==> src/rtl/pcie_prog_loader.sv <==
// Loads a DRAM program from the PCIe transaction buffer into instruction memory,
// then sequences the armed -> execute -> armed cycle of that program.
module pcie_prog_loader #(
  parameter int unsigned DATA_WIDTH = 64,
  parameter int unsigned ADDR_WIDTH = 10
) (
  input  logic                    clk,
  input  logic                    reset_n,
  input  logic [DATA_WIDTH-1:0]   in_tdata,
  input  logic                    in_tvalid,
  output logic                    in_tready,
  input  logic [DATA_WIDTH/2-1:0] in_upper_half_data,
  input  logic                    in_upper_half_valid,
  output logic                    in_upper_half_ready,
  input  logic                    in_programmed_stop,
  input  logic                    load_start,
  input  logic                    load_abort,
  input  logic                    exec_go,
  output logic                    exec_start,
  input  logic                    exec_done,
  output logic                    imem_we,
  output logic [ADDR_WIDTH-1:0]   imem_addr,
  output logic [DATA_WIDTH-1:0]   imem_wdata,
  output logic [1:0]              imem_wmask,
  output logic [ADDR_WIDTH:0]     prog_len,
  output logic                    prog_valid,
  output logic                    busy,
  output logic                    overflow_err
);

  localparam int unsigned HW    = DATA_WIDTH / 2;
  localparam int unsigned CNT_W = ADDR_WIDTH + 1;
  localparam int unsigned CAP   = 1 << ADDR_WIDTH;

  typedef enum logic [2:0] {
    S_IDLE, S_LOAD, S_TAIL, S_ARMED, S_EXEC, S_ERR
  } state_e;

  state_e                  state_q, state_d;
  logic [CNT_W-1:0]        wcnt_q, wcnt_d;
  logic [CNT_W-1:0]        prog_len_q, prog_len_d;
  logic                    in_tready_q, in_tready_d;
  logic                    half_ready_q, half_ready_d;
  logic                    exec_start_q, exec_start_d;
  logic                    imem_we_q, imem_we_d;
  logic [ADDR_WIDTH-1:0]   imem_addr_q, imem_addr_d;
  logic [DATA_WIDTH-1:0]   imem_wdata_q, imem_wdata_d;
  logic [1:0]              imem_wmask_q, imem_wmask_d;
  logic                    prog_valid_q, prog_valid_d;
  logic                    busy_q, busy_d;
  logic                    overflow_q, overflow_d;
  logic                    full_fire, half_fire, cnt_full;

  always_ff @(posedge clk or negedge reset_n) begin
    if (!reset_n) begin
      state_q      <= S_IDLE;
      wcnt_q       <= '0;
      prog_len_q   <= '0;
      in_tready_q  <= 1'b0;
      half_ready_q <= 1'b0;
      exec_start_q <= 1'b0;
      imem_we_q    <= 1'b0;
      imem_addr_q  <= '0;
      imem_wdata_q <= '0;
      imem_wmask_q <= '0;
      prog_valid_q <= 1'b0;
      busy_q       <= 1'b0;
      overflow_q   <= 1'b0;
    end else begin
      state_q      <= state_d;
      wcnt_q       <= wcnt_d;
      prog_len_q   <= prog_len_d;
      in_tready_q  <= in_tready_d;
      half_ready_q <= half_ready_d;
      exec_start_q <= exec_start_d;
      imem_we_q    <= imem_we_d;
      imem_addr_q  <= imem_addr_d;
      imem_wdata_q <= imem_wdata_d;
      imem_wmask_q <= imem_wmask_d;
      prog_valid_q <= prog_valid_d;
      busy_q       <= busy_d;
      overflow_q   <= overflow_d;
    end
  end

  // Readies and status flags are computed from the next state so they are valid in-state.
  always_comb begin
    state_d      = state_q;
    wcnt_d       = wcnt_q;
    prog_len_d   = prog_len_q;
    overflow_d   = overflow_q;
    exec_start_d = 1'b0;
    imem_we_d    = 1'b0;
    imem_addr_d  = imem_addr_q;
    imem_wdata_d = imem_wdata_q;
    imem_wmask_d = imem_wmask_q;

    full_fire = (state_q == S_LOAD) && in_tvalid && in_tready_q;
    half_fire = (state_q == S_TAIL) && in_upper_half_valid && half_ready_q;
    cnt_full  = (wcnt_q == CNT_W'(CAP));

    // A handshake always produces its write, even if an abort arrives the same cycle.
    if (full_fire) begin
      imem_we_d    = 1'b1;
      imem_addr_d  = wcnt_q[ADDR_WIDTH-1:0];
      imem_wdata_d = in_tdata;
      imem_wmask_d = 2'b11;
      wcnt_d       = wcnt_q + CNT_W'(1);
    end else if (half_fire) begin
      imem_we_d    = 1'b1;
      imem_addr_d  = wcnt_q[ADDR_WIDTH-1:0];
      imem_wdata_d = {in_upper_half_data, HW'(0)};
      imem_wmask_d = 2'b10;
      wcnt_d       = wcnt_q + CNT_W'(1);
    end

    unique case (state_q)
      S_IDLE: begin
        if (load_start && !load_abort) begin
          state_d    = S_LOAD;
          wcnt_d     = '0;
          overflow_d = 1'b0;
        end
      end
      S_LOAD: begin
        if (load_abort) begin
          state_d = S_IDLE;
        end else if (cnt_full && (in_tvalid || in_upper_half_valid)) begin
          state_d    = S_ERR;
          overflow_d = 1'b1;
        end else if (!in_tvalid && in_programmed_stop) begin
          if (in_upper_half_valid) begin
            state_d = S_TAIL;
          end else begin
            state_d    = S_ARMED;
            prog_len_d = wcnt_q;
          end
        end
      end
      S_TAIL: begin
        if (load_abort) begin
          state_d = S_IDLE;
        end else begin
          state_d    = S_ARMED;
          prog_len_d = wcnt_d;
        end
      end
      S_ARMED: begin
        if (load_abort) begin
          state_d = S_IDLE;
        end else if (load_start) begin
          state_d    = S_LOAD;
          wcnt_d     = '0;
          overflow_d = 1'b0;
        end else if (exec_go) begin
          state_d      = S_EXEC;
          exec_start_d = 1'b1;
        end
      end
      S_EXEC: begin
        if (exec_done) state_d = S_ARMED;
      end
      S_ERR: begin
        if (load_abort) state_d = S_IDLE;
      end
      default: state_d = S_IDLE;
    endcase

    in_tready_d  = (state_d == S_LOAD) && (wcnt_d < CNT_W'(CAP));
    half_ready_d = (state_d == S_TAIL);
    prog_valid_d = (state_d == S_ARMED) || (state_d == S_EXEC);
    busy_d       = (state_d == S_LOAD) || (state_d == S_TAIL) || (state_d == S_EXEC);
  end

  assign in_tready           = in_tready_q;
  assign in_upper_half_ready = half_ready_q;
  assign exec_start          = exec_start_q;
  assign imem_we             = imem_we_q;
  assign imem_addr           = imem_addr_q;
  assign imem_wdata          = imem_wdata_q;
  assign imem_wmask          = imem_wmask_q;
  assign prog_len            = prog_len_q;
  assign prog_valid          = prog_valid_q;
  assign busy                = busy_q;
  assign overflow_err        = overflow_q;

endmodule

==> config.mk <==
export PLATFORM = asap7
export DESIGN_NAME = pcie_prog_loader
export DESIGN_NICKNAME = d
export VERILOG_FILES = /design/src/rtl/pcie_prog_loader.sv
export SDC_FILE = /design/constraint.sdc
export NUM_CORES = 1
export LEC_CHECK = 0
export BUFFER_PORTS_ARGS = -buffer_cell BUFx2_ASAP7_75t_R
export CAP_MARGIN = 10
export CORE_UTILIZATION = 53
export CORNER = BC
export DETAILED_ROUTE_END_ITERATION = 10
export MAX_ROUTING_LAYER = M5
export PLACE_DENSITY = 0.93
export SYNTH_ARGS = -nofsm -noshare
export SYNTH_HDL_FRONTEND = slang
export SYNTH_SLANG_ARGS = --single-unit
==> constraint.sdc <==
# times in ps, capacitances in fF
create_clock -name clk -period 220 [get_ports clk]
set_input_delay 11 -clock clk [delete_from_list [all_inputs] [get_ports clk]]
set_output_delay 11 -clock clk [all_outputs]
set_load 2 [all_outputs]
==> summary.txt, run 1 <==
Worst setup path
  • Setup slack, reg-to-reg: -0.4 ps
  • Worst reg-to-reg path cell count: 6
  • Cell breakdown of the critical path: INVx1 -> BUFx3 -> AND5x2 -> BUFx12f -> AO22x1 -> BUFx2
  • Start point of the critical path: state_q[0]
  • R2R Path Start: state_q[0]
  • Crit. End Element: flop
  • Worst r2r dst: imem_wdata[14]
  • Required time of the critical path: 256 ps
  • Worst path arrival time: 256 ps
  • Critical Path Fanout Max: 68
  • Kind of critical path: reg2reg
  • Crit path largest cell delay: 48 ps
  • Slowest CP cell: DFFASRHQNx1
  • Worst setup SP type: flop
  • Setup crit end: imem_wdata[14]

Timing
  • Max frequency: 4.538 GHz
  • Clock Skew: 3.317 ps
  • Slew headroom: 71.25%
  • Final hold slack: 1.700 ps
  • Crit share post-route: 100.2%
  • Worst slew pin tran: 92.00 ps
  • Final min period: 220.4 ps
  • Final setup viols: 1
  • Final worst slack: -0.3588 ps
  • Slew Limit Fails: 0
  • Final hold vios: 0
  • Setup TNS: -0.3588 ps

Drt
  • First DRT Iteration DRCs: 155
  • Final wirelength: 2313 um
  • Total number of vias: 7462
  • WL per Instance: 1.965 um
  • Via density: 6.340
  • DRC viols: 0
  • Routed Antenna Nets: 0
  • First-pass DRT Iterations: 4

Outcome
  • Status: complete, but fails checks
  • Failing checks: negative setup slack

Final layout
  • Diode count: 0
  • Layout Nets: 1187
  • Fin util: 80.07%
  • Sequential Area: 40.94 um^2
  • Multi-input gate area: 32.69 um^2
  • Share of layout cells above drive strength 1: 56.39%
  • Synthesis-to-finish area growth: 46.87%
  • Fill cell count: 554

Placed design
  • Port Buffers: 198
  • RD Place Congestion: 0.5988
  • Hpwl dp: 1413 um

Logic synthesis
  • Simple-gate portion of the synthesized area: 18.85%
  • Post-synth top cells: INVx1, DFFASRHQNx1, AND2x2
  • Xor/xnor share of the synthesized area: 3.168%
  • Post-synth top flop: DFFASRHQNx1
  • Leading area contributor after synthesis: DFFASRHQNx1
  • Sequential area share after synthesis: 49.98%
  • Largest family of logic cells by synthesized area: simple AND/OR/NAND/NOR gates
  • Unique masters post-synth: 39
  • Flip-flop and latch count after synthesis: 108
  • Post-Syn Area: 81.91 um^2
  • Adder-Cell Fraction of Synth Area: 0%
  • Post-synthesis compound-gate area fraction: 17.80%
  • Mean post-synth cell area: 0.1429 um^2
  • Largest cells by area after synthesis: DFFASRHQNx1, AND2x2, OA21x2
  • Share of the synthesized area in the top cell type: 49.98%
  • YS warnings: 1
  • Count leader, synth: INVx1
  • Async S/R FF share, synth: 100.0%
  • Synth Instances: 573

Power and ir drop
  • Total power: 3.359 mW
  • VDD IR-drop max: 7.843 mV
  • PD cells: 27920 nW/um^2
  • Leak: 63.47 nW

Clock tree
  • Max Buffers Root-to-Sink: 2
  • Cts bufs inserted: 9
  • Clock latency on the worst-skew pair: 49 ps
  • CTS sink cnt: 108
  • Root Buffer: BUFx4
  • H-Tree Depth: 3
  • CTS tree: built
  • CTS clock-pin slew for the worst setup and hold paths: 23 ps

Run
  • Max-Cap Viols: 0

Floorplanning
  • Vert. Die Dim: 14.43 um
  • CORE AREA: 150.2 um^2
  • Die area: 208.3 um^2
  • Starting Density: 54.52%
  • Rows: 45
  • Boundary Pins: 199
  • Chip Width: 14.43 um

Global route
  • GRT Resource Usage Total: 17.46%
  • Vias in the first global route: 7122
  • Global-route wire length before repair: 3609 um
  • Gr ovfl total: 0
  • Pin count of the biggest net entering global routing: 69

Min path
  • Hold Path Class: in2reg
==> worst min path at each step <==
stage,startpoint,to,slack (ps),cells past startpoint
after floorplan,reset_n,busy,-6,0
after global placement,in_tdata[49],imem_wdata[49],26,2
after detailed placement,in_tdata[49],imem_wdata[49],27,2
after CTS,in_tdata[49],imem_wdata[49],-4,4
after global routing,in_upper_half_data[20],imem_wdata[52],0.1,4
final,in_upper_half_data[20],imem_wdata[52],2,4
==> report_power, final <==
part	switching, mW	leakage (nW)	internal (mW)	total, mW
clock	0.240	1.60	0.211	0.451
sequential	0.108	12.3	1.10	1.20
combinational	0.767	49.6	0.936	1.70
==> kinds of logic after synthesis <==
group           Yosys count
compound gates          130
simple gates            166
flops                   108
buf+inv                 152
other cells               1
xor+xnor                 16
==> per-layer routing <==
| layer | wire length (um) | vias up | part of all wire (%) | GRT usage, % |
|---|---|---|---|---|
| M1 | - | 2764 | - | - |
| M2 | 696 | 3855 | 30 | 27.95 |
| M3 | 1219 | 706 | 53 | 29.43 |
| M4 | 277 | 137 | 12 | 3.263 |
| M5 | 120 | 0 | 5.2 | 4.597 |
| M6 | 0 | 0 | 0 | - |
| M7 | 0 | - | 0 | - |
==> layout by cell type (no fill, tap or decap), types with 2 or more instances in the layout <==
master and n:
AND2x2 70, AND3x1 9, AND4x1 6, AND5x1 2, AO21x1 14, AO22x1 33
AO32x1 2, AOI21x1 5, BUFx12 2, BUFx2 402, BUFx3 23, BUFx4 9
BUFx6f 5, BUFx8 2, DFFASRHQNx1 108, INVx1 109, INVx4 3, NAND2x1 12
NOR2x1 3, NOR2x2 2, OA211x2 13, OA21x2 55, OAI21x1 6, OR2x2 2
OR3x1 43, OR4x1 7, OR5x1 2, OR5x2 2, TIEHIx1 108, XNOR2x1 2
XNOR2x2 11, XOR2x2 3
==> worst max-delay path, delay by kind of cell (launching register included) <==
kind	cells	cell delay, ps
buffers and inverters	4	69
DFF	1	48
and+or+nand+nor	1	41
AOI/OAI and AO/OA	1	29
==> sequential cells by signal (all words and copies together), names as in the netlist <==
register / cells
prog_len: 11
state_q: 3
in_tready: 1
in_upper_half_ready: 1
wcnt_q: 11
imem_wmask: 2
exec_start: 1
imem_addr: 10
prog_valid: 1
busy: 1
imem_wdata: 64
overflow_err: 1
imem_we: 1
==> stage by stage <==
step,std cells,setup slack (ps),instance area [um^2]
after global routing,1177,-0.5741,120.3
after detailed placement,955,6.674,103.1
after floorplan,680,19.64,86.59
final,1177,-0.3588,120.3
after CTS,1166,2.601,119.2
after global placement,955,7.476,103.1
==> layout make-up <==
class                      instances  share of cell area, %
clock buffer                      14                  1.503
clock inverter                     2                 0.1333
inverter                         112                  4.157
multi-input combinational        312                  27.17
sequential                       108                  34.03
tap                               90                  2.182
tie                              108                  3.927
timing repair buffer             431                  26.89
==> what timing repair did <==
item	in CTS	in global routing
hold buffers	195	8
setup buffers	0	3
endpoints found under the hold margin	98	8
resized for setup	0	6
setup endpoints to repair	0	39
No activity file was read; power rests on OpenSTA's default activity.
==> run 2: changes to the inputs <==
--- a/config.mk
+++ b/config.mk
@@ -6,12 +6,13 @@
 export NUM_CORES = 1
 export LEC_CHECK = 0
 export BUFFER_PORTS_ARGS = -buffer_cell BUFx2_ASAP7_75t_R
-export CAP_MARGIN = 10
-export CORE_UTILIZATION = 53
+export CAP_MARGIN = 0
+export CORE_UTILIZATION = 48
 export CORNER = BC
 export DETAILED_ROUTE_END_ITERATION = 10
 export MAX_ROUTING_LAYER = M5
-export PLACE_DENSITY = 0.93
+export PLACE_DENSITY = 0.9
+export RECOVER_POWER = 25
 export SYNTH_ARGS = -nofsm -noshare
 export SYNTH_HDL_FRONTEND = slang
 export SYNTH_SLANG_ARGS = --single-unit
==> constraint.sdc (replaced) <==
# times in ps, capacitances in fF
create_clock -name clk -period 189 [get_ports clk]
set_input_delay 9.45 -clock clk [delete_from_list [all_inputs] [get_ports clk]]
set_output_delay 9.45 -clock clk [all_outputs]
set_load 2 [all_outputs]
==> summary.txt, run 2 (same netlist as run 1, synthesis figures left out) <==
Outcome
  • Status: complete, but fails checks (unchanged)
  • Failing checks: negative setup slack (unchanged)

Min path
  • Hold Path Class: in2reg (unchanged)
  • Min-Delay Path Depth: 5 (was 4)
  • Hold Path Sink: imem_wdata[11] (was imem_wdata[52])
  • Hold path startpoint: in_tdata[11] (was in_upper_half_data[20])

Clock tree
  • CTS clock-pin slew for the worst setup and hold paths: 31 ps (was 23 ps)
  • Root Buffer: BUFx4 (unchanged)
  • H-Tree Depth: 3 (unchanged)
  • Max Buffers Root-to-Sink: 2 (unchanged)
  • Clock latency on the worst-skew pair: 51 ps (was 49 ps)
  • CTS sink cnt: 108 (unchanged)
  • Cts bufs inserted: 9 (unchanged)
  • CTS tree: built (unchanged)

Placed design
  • Hpwl dp: 1488 um (was 1413 um)
  • RD Place Congestion: 0.6178 (was 0.5988)
  • Port Buffers: 198 (unchanged)
  • Placed instance area: 106.8 um^2 (was 103.1 um^2)
  • Post-placement cell count: 993 (was 955)
  • Post-Place Setup Slack: -13.52 ps (was 6.674 ps)

Worst setup path
  • Crit path largest cell delay: 59 ps (was 48 ps)
  • Crit. End Element: flop (unchanged)
  • Worst setup SP type: flop (unchanged)
  • Kind of critical path: reg2reg (unchanged)
  • R2R Path Start: state_q[0] (unchanged)
  • Setup slack, reg-to-reg: -23 ps (was -0.4 ps)
  • Slowest CP cell: DFFASRHQNx1 (unchanged)
  • CP dominant cell by count: BUFx3
  • Worst path bufs/invs: 2 (was 4)
  • Critical Path Fanout Max: 31 (was 68)
  • Worst reg-to-reg path cell count: 4 (was 6)
  • Worst path arrival time: 258 ps (was 256 ps)
  • Required time of the critical path: 235 ps (was 256 ps)
  • Worst r2r dst: imem_wdata[55] (was imem_wdata[14])
  • Largest delay share family, worst path: flip-flops (was buffers and inverters)
  • Cell breakdown of the critical path: BUFx3 -> OR5x1 -> BUFx3 -> OA21x2 (was INVx1 -> BUFx3 -> AND5x2 -> BUFx12f -> AO22x1 -> BUFx2)

Global route
  • Vias in the first global route: 7631 (was 7122)
  • Gr ovfl total: 0 (unchanged)
  • Pin count of the biggest net entering global routing: 65 (was 69)
  • GRT Resource Usage Total: 17.90% (was 17.46%)
  • Global-route wire length before repair: 3944 um (was 3609 um)

Timing
  • Final min period: 212.3 ps (was 220.4 ps)
  • Worst slew pin tran: 244.3 ps (was 92.00 ps)
  • Setup TNS: -876.7 ps (was -0.3588 ps)
  • Crit share post-route: 112.3% (was 100.2%)
  • Final worst slack: -23.28 ps (was -0.3588 ps)
  • Final hold vios: 0 (unchanged)
  • RSZ-0062 raised after global routing: true
  • Max frequency: 4.711 GHz (was 4.538 GHz)
  • Final setup viols: 97 (was 1)
  • Clock Skew: 4.734 ps (was 3.317 ps)
  • Final hold slack: 2.063 ps (was 1.700 ps)
  • Slew headroom: 23.67% (was 71.25%)
  • Slew Limit Fails: 0 (unchanged)

Power and ir drop
  • Sw Ratio: 35.80% (was 33.19%)
  • Total power: 3.890 mW (was 3.359 mW)
  • Seq pwr share: 36.2% (was 35.9%)
  • VDD IR-drop max: 9.062 mV (was 7.843 mV)
  • Leak: 74.94 nW (was 63.47 nW)
  • Clk pwr share: 13.3% (was 13.4%)
  • Logic pwr share: 50.5% (was 50.7%)
  • P_int: 2.497 mW (was 2.244 mW)
  • Sw power: 1.393 mW (was 1.115 mW)
  • PD cells: 29750 nW/um^2 (was 27920 nW/um^2)

Floorplanning
  • Rows: 48 (was 45)
  • CORE AREA: 168.7 um^2 (was 150.2 um^2)
  • Boundary Pins: 199 (unchanged)
  • Die area: 226.9 um^2 (was 208.3 um^2)
  • Chip Width: 15.06 um (was 14.43 um)
  • Starting Density: 48.56% (was 54.52%)
  • Vert. Die Dim: 15.06 um (was 14.43 um)

Drt
  • Via density: 6.489 (was 6.340)
  • Routed Antenna Nets: 0 (unchanged)
  • First-pass DRT Iterations: 4 (unchanged)
  • WL per Instance: 2.129 um (was 1.965 um)
  • M3 WL: 1428 um (was 1219 um)
  • First DRT Iteration DRCs: 279 (was 155)
  • Final wirelength: 2702 um (was 2313 um)
  • WL M2: 754 um (was 696 um)
  • DRC viols: 0 (unchanged)
  • Routed wl M4: 356 um (was 277 um)
  • Total number of vias: 8234 (was 7462)

Final layout
  • Max FFs per register: 64 (unchanged)
  • Layout Nets: 1273 (was 1187)
  • Sequential Area: 40.94 um^2 (unchanged)
  • Multi-input gate area: 33.53 um^2 (was 32.69 um^2)
  • Diode count: 0 (unchanged)
  • Most common cell after layout, fill and taps aside: BUFx2 (unchanged)
  • Finished Cell Area: 130.7 um^2 (was 120.3 um^2)
  • Cell Count, Final, Fillers Out: 1269 (was 1177)
  • Fill cell count: 607 (was 554)
  • Fin util: 77.52% (was 80.07%)
  • Share of layout cells above drive strength 1: 60.10% (was 56.39%)
  • Synthesis-to-finish area growth: 59.61% (was 46.87%)
  • Commonest cells after routing, fill and taps aside: BUFx2, INVx1, DFFASRHQNx1, TIEHIx1, AND2x2 (unchanged)

Run
  • Max-Cap Viols: 0 (unchanged)
run 2: cell count changes in the layout (fill, tap and decap cells not counted), moves of 3 or more:
cell	before	now
BUFx3	23	51
BUFx6f	5	20
AND5x2	1	4
BUFx2	402	436
BUFx12f	1	6
INVx5	0	3
run 2: worst max path at each step:
| stage | start | endpoint | depth (start not counted) |
|---|---|---|---|
| floorplan | state_q[2] | wcnt_q[2] | 6 |
| global placement | state_q[2] | imem_wdata[11] | 5 |
| detailed placement | state_q[1] | imem_wdata[10] | 5 |
| CTS | state_q[0] | wcnt_q[1] | 7 |
| global route | state_q[0] | imem_wdata[55] | 4 |
| finish | state_q[0] | imem_wdata[55] | 4 |
run 2: what timing repair did:
item | CTS | global route
setup endpoints to repair | 96 | 102
pin swaps | 22 | 8
setup buffers | 16 | 4
resized for setup | 19 | 16
hold endpoints to repair | 181 | 30
hold buffers | 206 | 30
cloned | 3 | 3
run 2: final cells by class:
cell class	instances	area share (%)
Tap cell	96	2.141
Timing Repair Buffer	515	31.40
Clock buffer	9	0.7026
Multi-Input combinational cell	314	25.65
Sequential cell	108	31.31
Inverter	112	3.847
Clock inverter	7	1.327
Tie cell	108	3.613
run 2: metal layers:
layer / vias to the layer above / share of wire [%] / GRT usage (%)
M5: 0 / 6.0 / 5.036
M3: 861 / 53 / 31.09
M7: - / 0 / -
M1: 2939 / - / -
M2: 4280 / 28 / 27.73
M6: 0 / 0 / -
M4: 154 / 13 / 2.680
run 2: power by group through the flow:
stage               clock network [mW]  registers (mW)  logic, mW
floorplan                            0            1.40       1.17
global placement                     0            1.41       1.72
detailed placement                   0            1.42       1.74
CTS                              0.515            1.39       1.87
global route                     0.538            1.42       2.03
finish                           0.517            1.41       1.97
run 2: worst min-delay path, stage by stage:
cell	delay (ps)
BUFx2	10
BUFx2	12
BUFx2	12
BUFx2	12
AO22x1	15
==> run 3: changes to the inputs <==
--- a/config.mk
+++ b/config.mk
@@ -5,14 +5,16 @@
 export SDC_FILE = /design/constraint.sdc
 export NUM_CORES = 1
 export LEC_CHECK = 0
-export BUFFER_PORTS_ARGS = -buffer_cell BUFx2_ASAP7_75t_R
+export BUFFER_PORTS_ARGS = -buffer_cell BUFx3_ASAP7_75t_R
 export CAP_MARGIN = 0
 export CORE_UTILIZATION = 48
 export CORNER = BC
 export DETAILED_ROUTE_END_ITERATION = 10
+export GPL_TIMING_DRIVEN = 0
 export MAX_ROUTING_LAYER = M5
 export PLACE_DENSITY = 0.9
 export RECOVER_POWER = 25
+export REMOVE_ABC_BUFFERS = 1
 export SYNTH_ARGS = -nofsm -noshare
 export SYNTH_HDL_FRONTEND = slang
 export SYNTH_SLANG_ARGS = --single-unit
==> summary.txt, run 3 (same netlist as run 1, synthesis figures left out) <==
Drt
  • Max layer used: M5 (unchanged)
  • WL per Instance: 2.296 um (was 2.129 um)
  • Routed wl M4: 386 um (was 356 um)
  • Routed Antenna Nets: 0 (unchanged)
  • Via density: 6.651 (was 6.489)
  • Total number of vias: 8527 (was 8234)
  • DRC viols: 0 (unchanged)
  • First-pass DRT Iterations: 4 (unchanged)
  • First DRT Iteration DRCs: 229 (was 279)
  • WL M2: 800 um (was 754 um)
  • M3 WL: 1601 um (was 1428 um)
  • Final wirelength: 2943 um (was 2702 um)

Global route
  • Vias in the first global route: 7771 (was 7631)
  • Pin count of the biggest net entering global routing: 41 (was 65)
  • Gr ovfl total: 0 (unchanged)
  • GRT Resource Usage Total: 18.67% (was 17.90%)
  • Global-route wire length before repair: 4069 um (was 3944 um)

Worst setup path
  • Setup slack, reg-to-reg: -22 ps (was -23 ps)
  • Critical Path Fanout Max: 5 (was 31)
  • Start point of the critical path: state_q[1] (was state_q[0])
  • Setup crit end: wcnt_q[2] (was imem_wdata[55])
  • Worst r2r dst: wcnt_q[2] (was imem_wdata[55])
  • Worst reg-to-reg path cell count: 7 (was 4)
  • Required time of the critical path: 227 ps (was 235 ps)
  • Kind of critical path: reg2reg (unchanged)
  • Crit. End Element: flop (unchanged)
  • Worst setup SP type: flop (unchanged)
  • R2R Path Start: state_q[1] (was state_q[0])
  • Worst path arrival time: 249 ps (was 258 ps)

Floorplanning
  • Chip Width: 15.06 um (unchanged)
  • CORE AREA: 168.7 um^2 (unchanged)
  • Boundary Pins: 199 (unchanged)
  • Starting Density: 48.56% (unchanged)
  • Vert. Die Dim: 15.06 um (unchanged)
  • Die area: 226.9 um^2 (unchanged)
  • Rows: 48 (unchanged)

Timing
  • Slew Limit Fails: 0 (unchanged)
  • Worst slew pin tran: 144.9 ps (was 244.3 ps)
  • Final min period: 211.3 ps (was 212.3 ps)
  • RSZ-0062 raised after global routing: true (unchanged)
  • Clock Skew: 3.727 ps (was 4.734 ps)
  • Final hold vios: 0 (unchanged)
  • Final hold slack: 0.7748 ps (was 2.063 ps)
  • Final setup viols: 85 (was 97)
  • Slew headroom: 54.73% (was 23.67%)
  • Max frequency: 4.733 GHz (was 4.711 GHz)
  • Final worst slack: -22.29 ps (was -23.28 ps)
  • Crit share post-route: 111.8% (was 112.3%)

Clock tree
  • Max Buffers Root-to-Sink: 2 (unchanged)
  • CTS tree: built (unchanged)
  • H-Tree Depth: 3 (unchanged)
  • CTS clock-pin slew for the worst setup and hold paths: 23 ps (was 31 ps)
  • Cts bufs inserted: 9 (unchanged)
  • Clock latency on the worst-skew pair: 50 ps (was 51 ps)
  • CTS sink cnt: 108 (unchanged)
  • Root Buffer: BUFx4 (unchanged)

Power and ir drop
  • Total power: 4.126 mW (was 3.890 mW)
  • Leak: 83.64 nW (was 74.94 nW)
  • PD cells: 30150 nW/um^2 (was 29750 nW/um^2)
  • VDD IR-drop max: 9.772 mV (was 9.062 mV)

Final layout
  • Max FFs per register: 64 (unchanged)
  • Fill cell count: 617 (was 607)
  • Fin util: 81.13% (was 77.52%)
  • Multi-input gate area: 37.82 um^2 (was 33.53 um^2)
  • Layout Nets: 1286 (was 1273)
  • Share of layout cells above drive strength 1: 62.56% (was 60.10%)
  • Synthesis-to-finish area growth: 67.05% (was 59.61%)
  • Most common cell after layout, fill and taps aside: BUFx3 (was BUFx2)
  • Diode count: 0 (unchanged)
  • Sequential Area: 40.94 um^2 (unchanged)
  • Commonest cells after routing, fill and taps aside: BUFx3, BUFx2, DFFASRHQNx1, TIEHIx1, INVx1 (was BUFx2, INVx1, DFFASRHQNx1, TIEHIx1, AND2x2)

Placed design
  • Hpwl dp: 1342 um (was 1488 um)
  • RD Place Congestion: 0.5916 (was 0.6178)
  • Port Buffers: 198 (unchanged)

Outcome
  • Status: complete, but fails checks (unchanged)
  • Failing checks: negative setup slack (unchanged)

Run
  • Max-Cap Viols: 0 (unchanged)

Min path
  • Hold Path Class: in2reg (unchanged)
-- run 3: per-stage QoR --
step           setup WS [ps]  std cells  setup TNS (ps)  cell area (um^2)
6_report              -22.29       1282           -1032             136.8
5_1_grt               -25.29       1282           -1232             136.8
3_5_place_dp          -166.4        936          -12504             104.0
2_1_floorplan         -109.2        640           -7373             83.28
4_1_cts               -19.90       1222          -785.8             130.7
3_3_place_gp          -163.7        934          -12008             103.4
-- run 3: where the power goes --
| group | switching [mW] | total [mW] | internal (mW) |
|---|---|---|---|
| Combinational | 0.952 | 2.22 | 1.27 |
| Sequential | 0.127 | 1.40 | 1.28 |
| Clock | 0.303 | 0.499 | 0.196 |
| Total | 1.38 | 4.13 | 2.74 |
-- run 3: worst min path at each step --
stage                            from                   to  slack, ps  cells past startpoint
5_1_grt        in_upper_half_data[21]       imem_wdata[53]       -0.7                      4
3_3_place_gp             in_tdata[49]       imem_wdata[49]         23                      2
6_report       in_upper_half_data[21]       imem_wdata[53]        0.8                      4
3_5_place_dp                  reset_n  in_upper_half_ready         18                      1
2_1_floorplan                 reset_n                 busy         -7                      0
4_1_cts         in_upper_half_data[9]       imem_wdata[41]         -4                      4
-- run 3: metal layers --
| layer | vias up | track usage (%) |
|---|---|---|
| M5 | 0 | 5.091 |
| M4 | 146 | 3.811 |
| M2 | 4497 | 28.51 |
| M7 | - | - |
| M3 | 862 | 32.11 |
| M6 | 0 | - |
| M1 | 3022 | - |
-- run 3: layout make-up --
type | instances | share of cell area, %
Tie cell | 108 | 3.452
Tap cell | 96 | 2.046
Inverter | 112 | 3.751
Multi-Input combinational cell | 332 | 27.64
Timing Repair inverter | 1 | 0.07459
Timing Repair Buffer | 509 | 31.83
Clock inverter | 4 | 0.2664
Sequential cell | 108 | 29.92
Clock buffer | 12 | 1.023
-- run 3: critical path, cell delays in order, from the launching register on --
cell	delay, ps
DFFASRHQNx1	46
BUFx6f	18
BUFx6f	13
OR5x2	41
BUFx6f	19
AO21x2	21
XOR2x2	24
AND2x2	14
-- run 3: what timing repair did --
action | in CTS | in global routing
endpoints found under the setup margin | 105 | 102
hold buffers | 204 | 29
setup buffers | 49 | 25
hold endpoints to repair | 112 | 29
pin swaps | 81 | 35
resized for setup | 66 | 35
gates cloned | 17 | 6
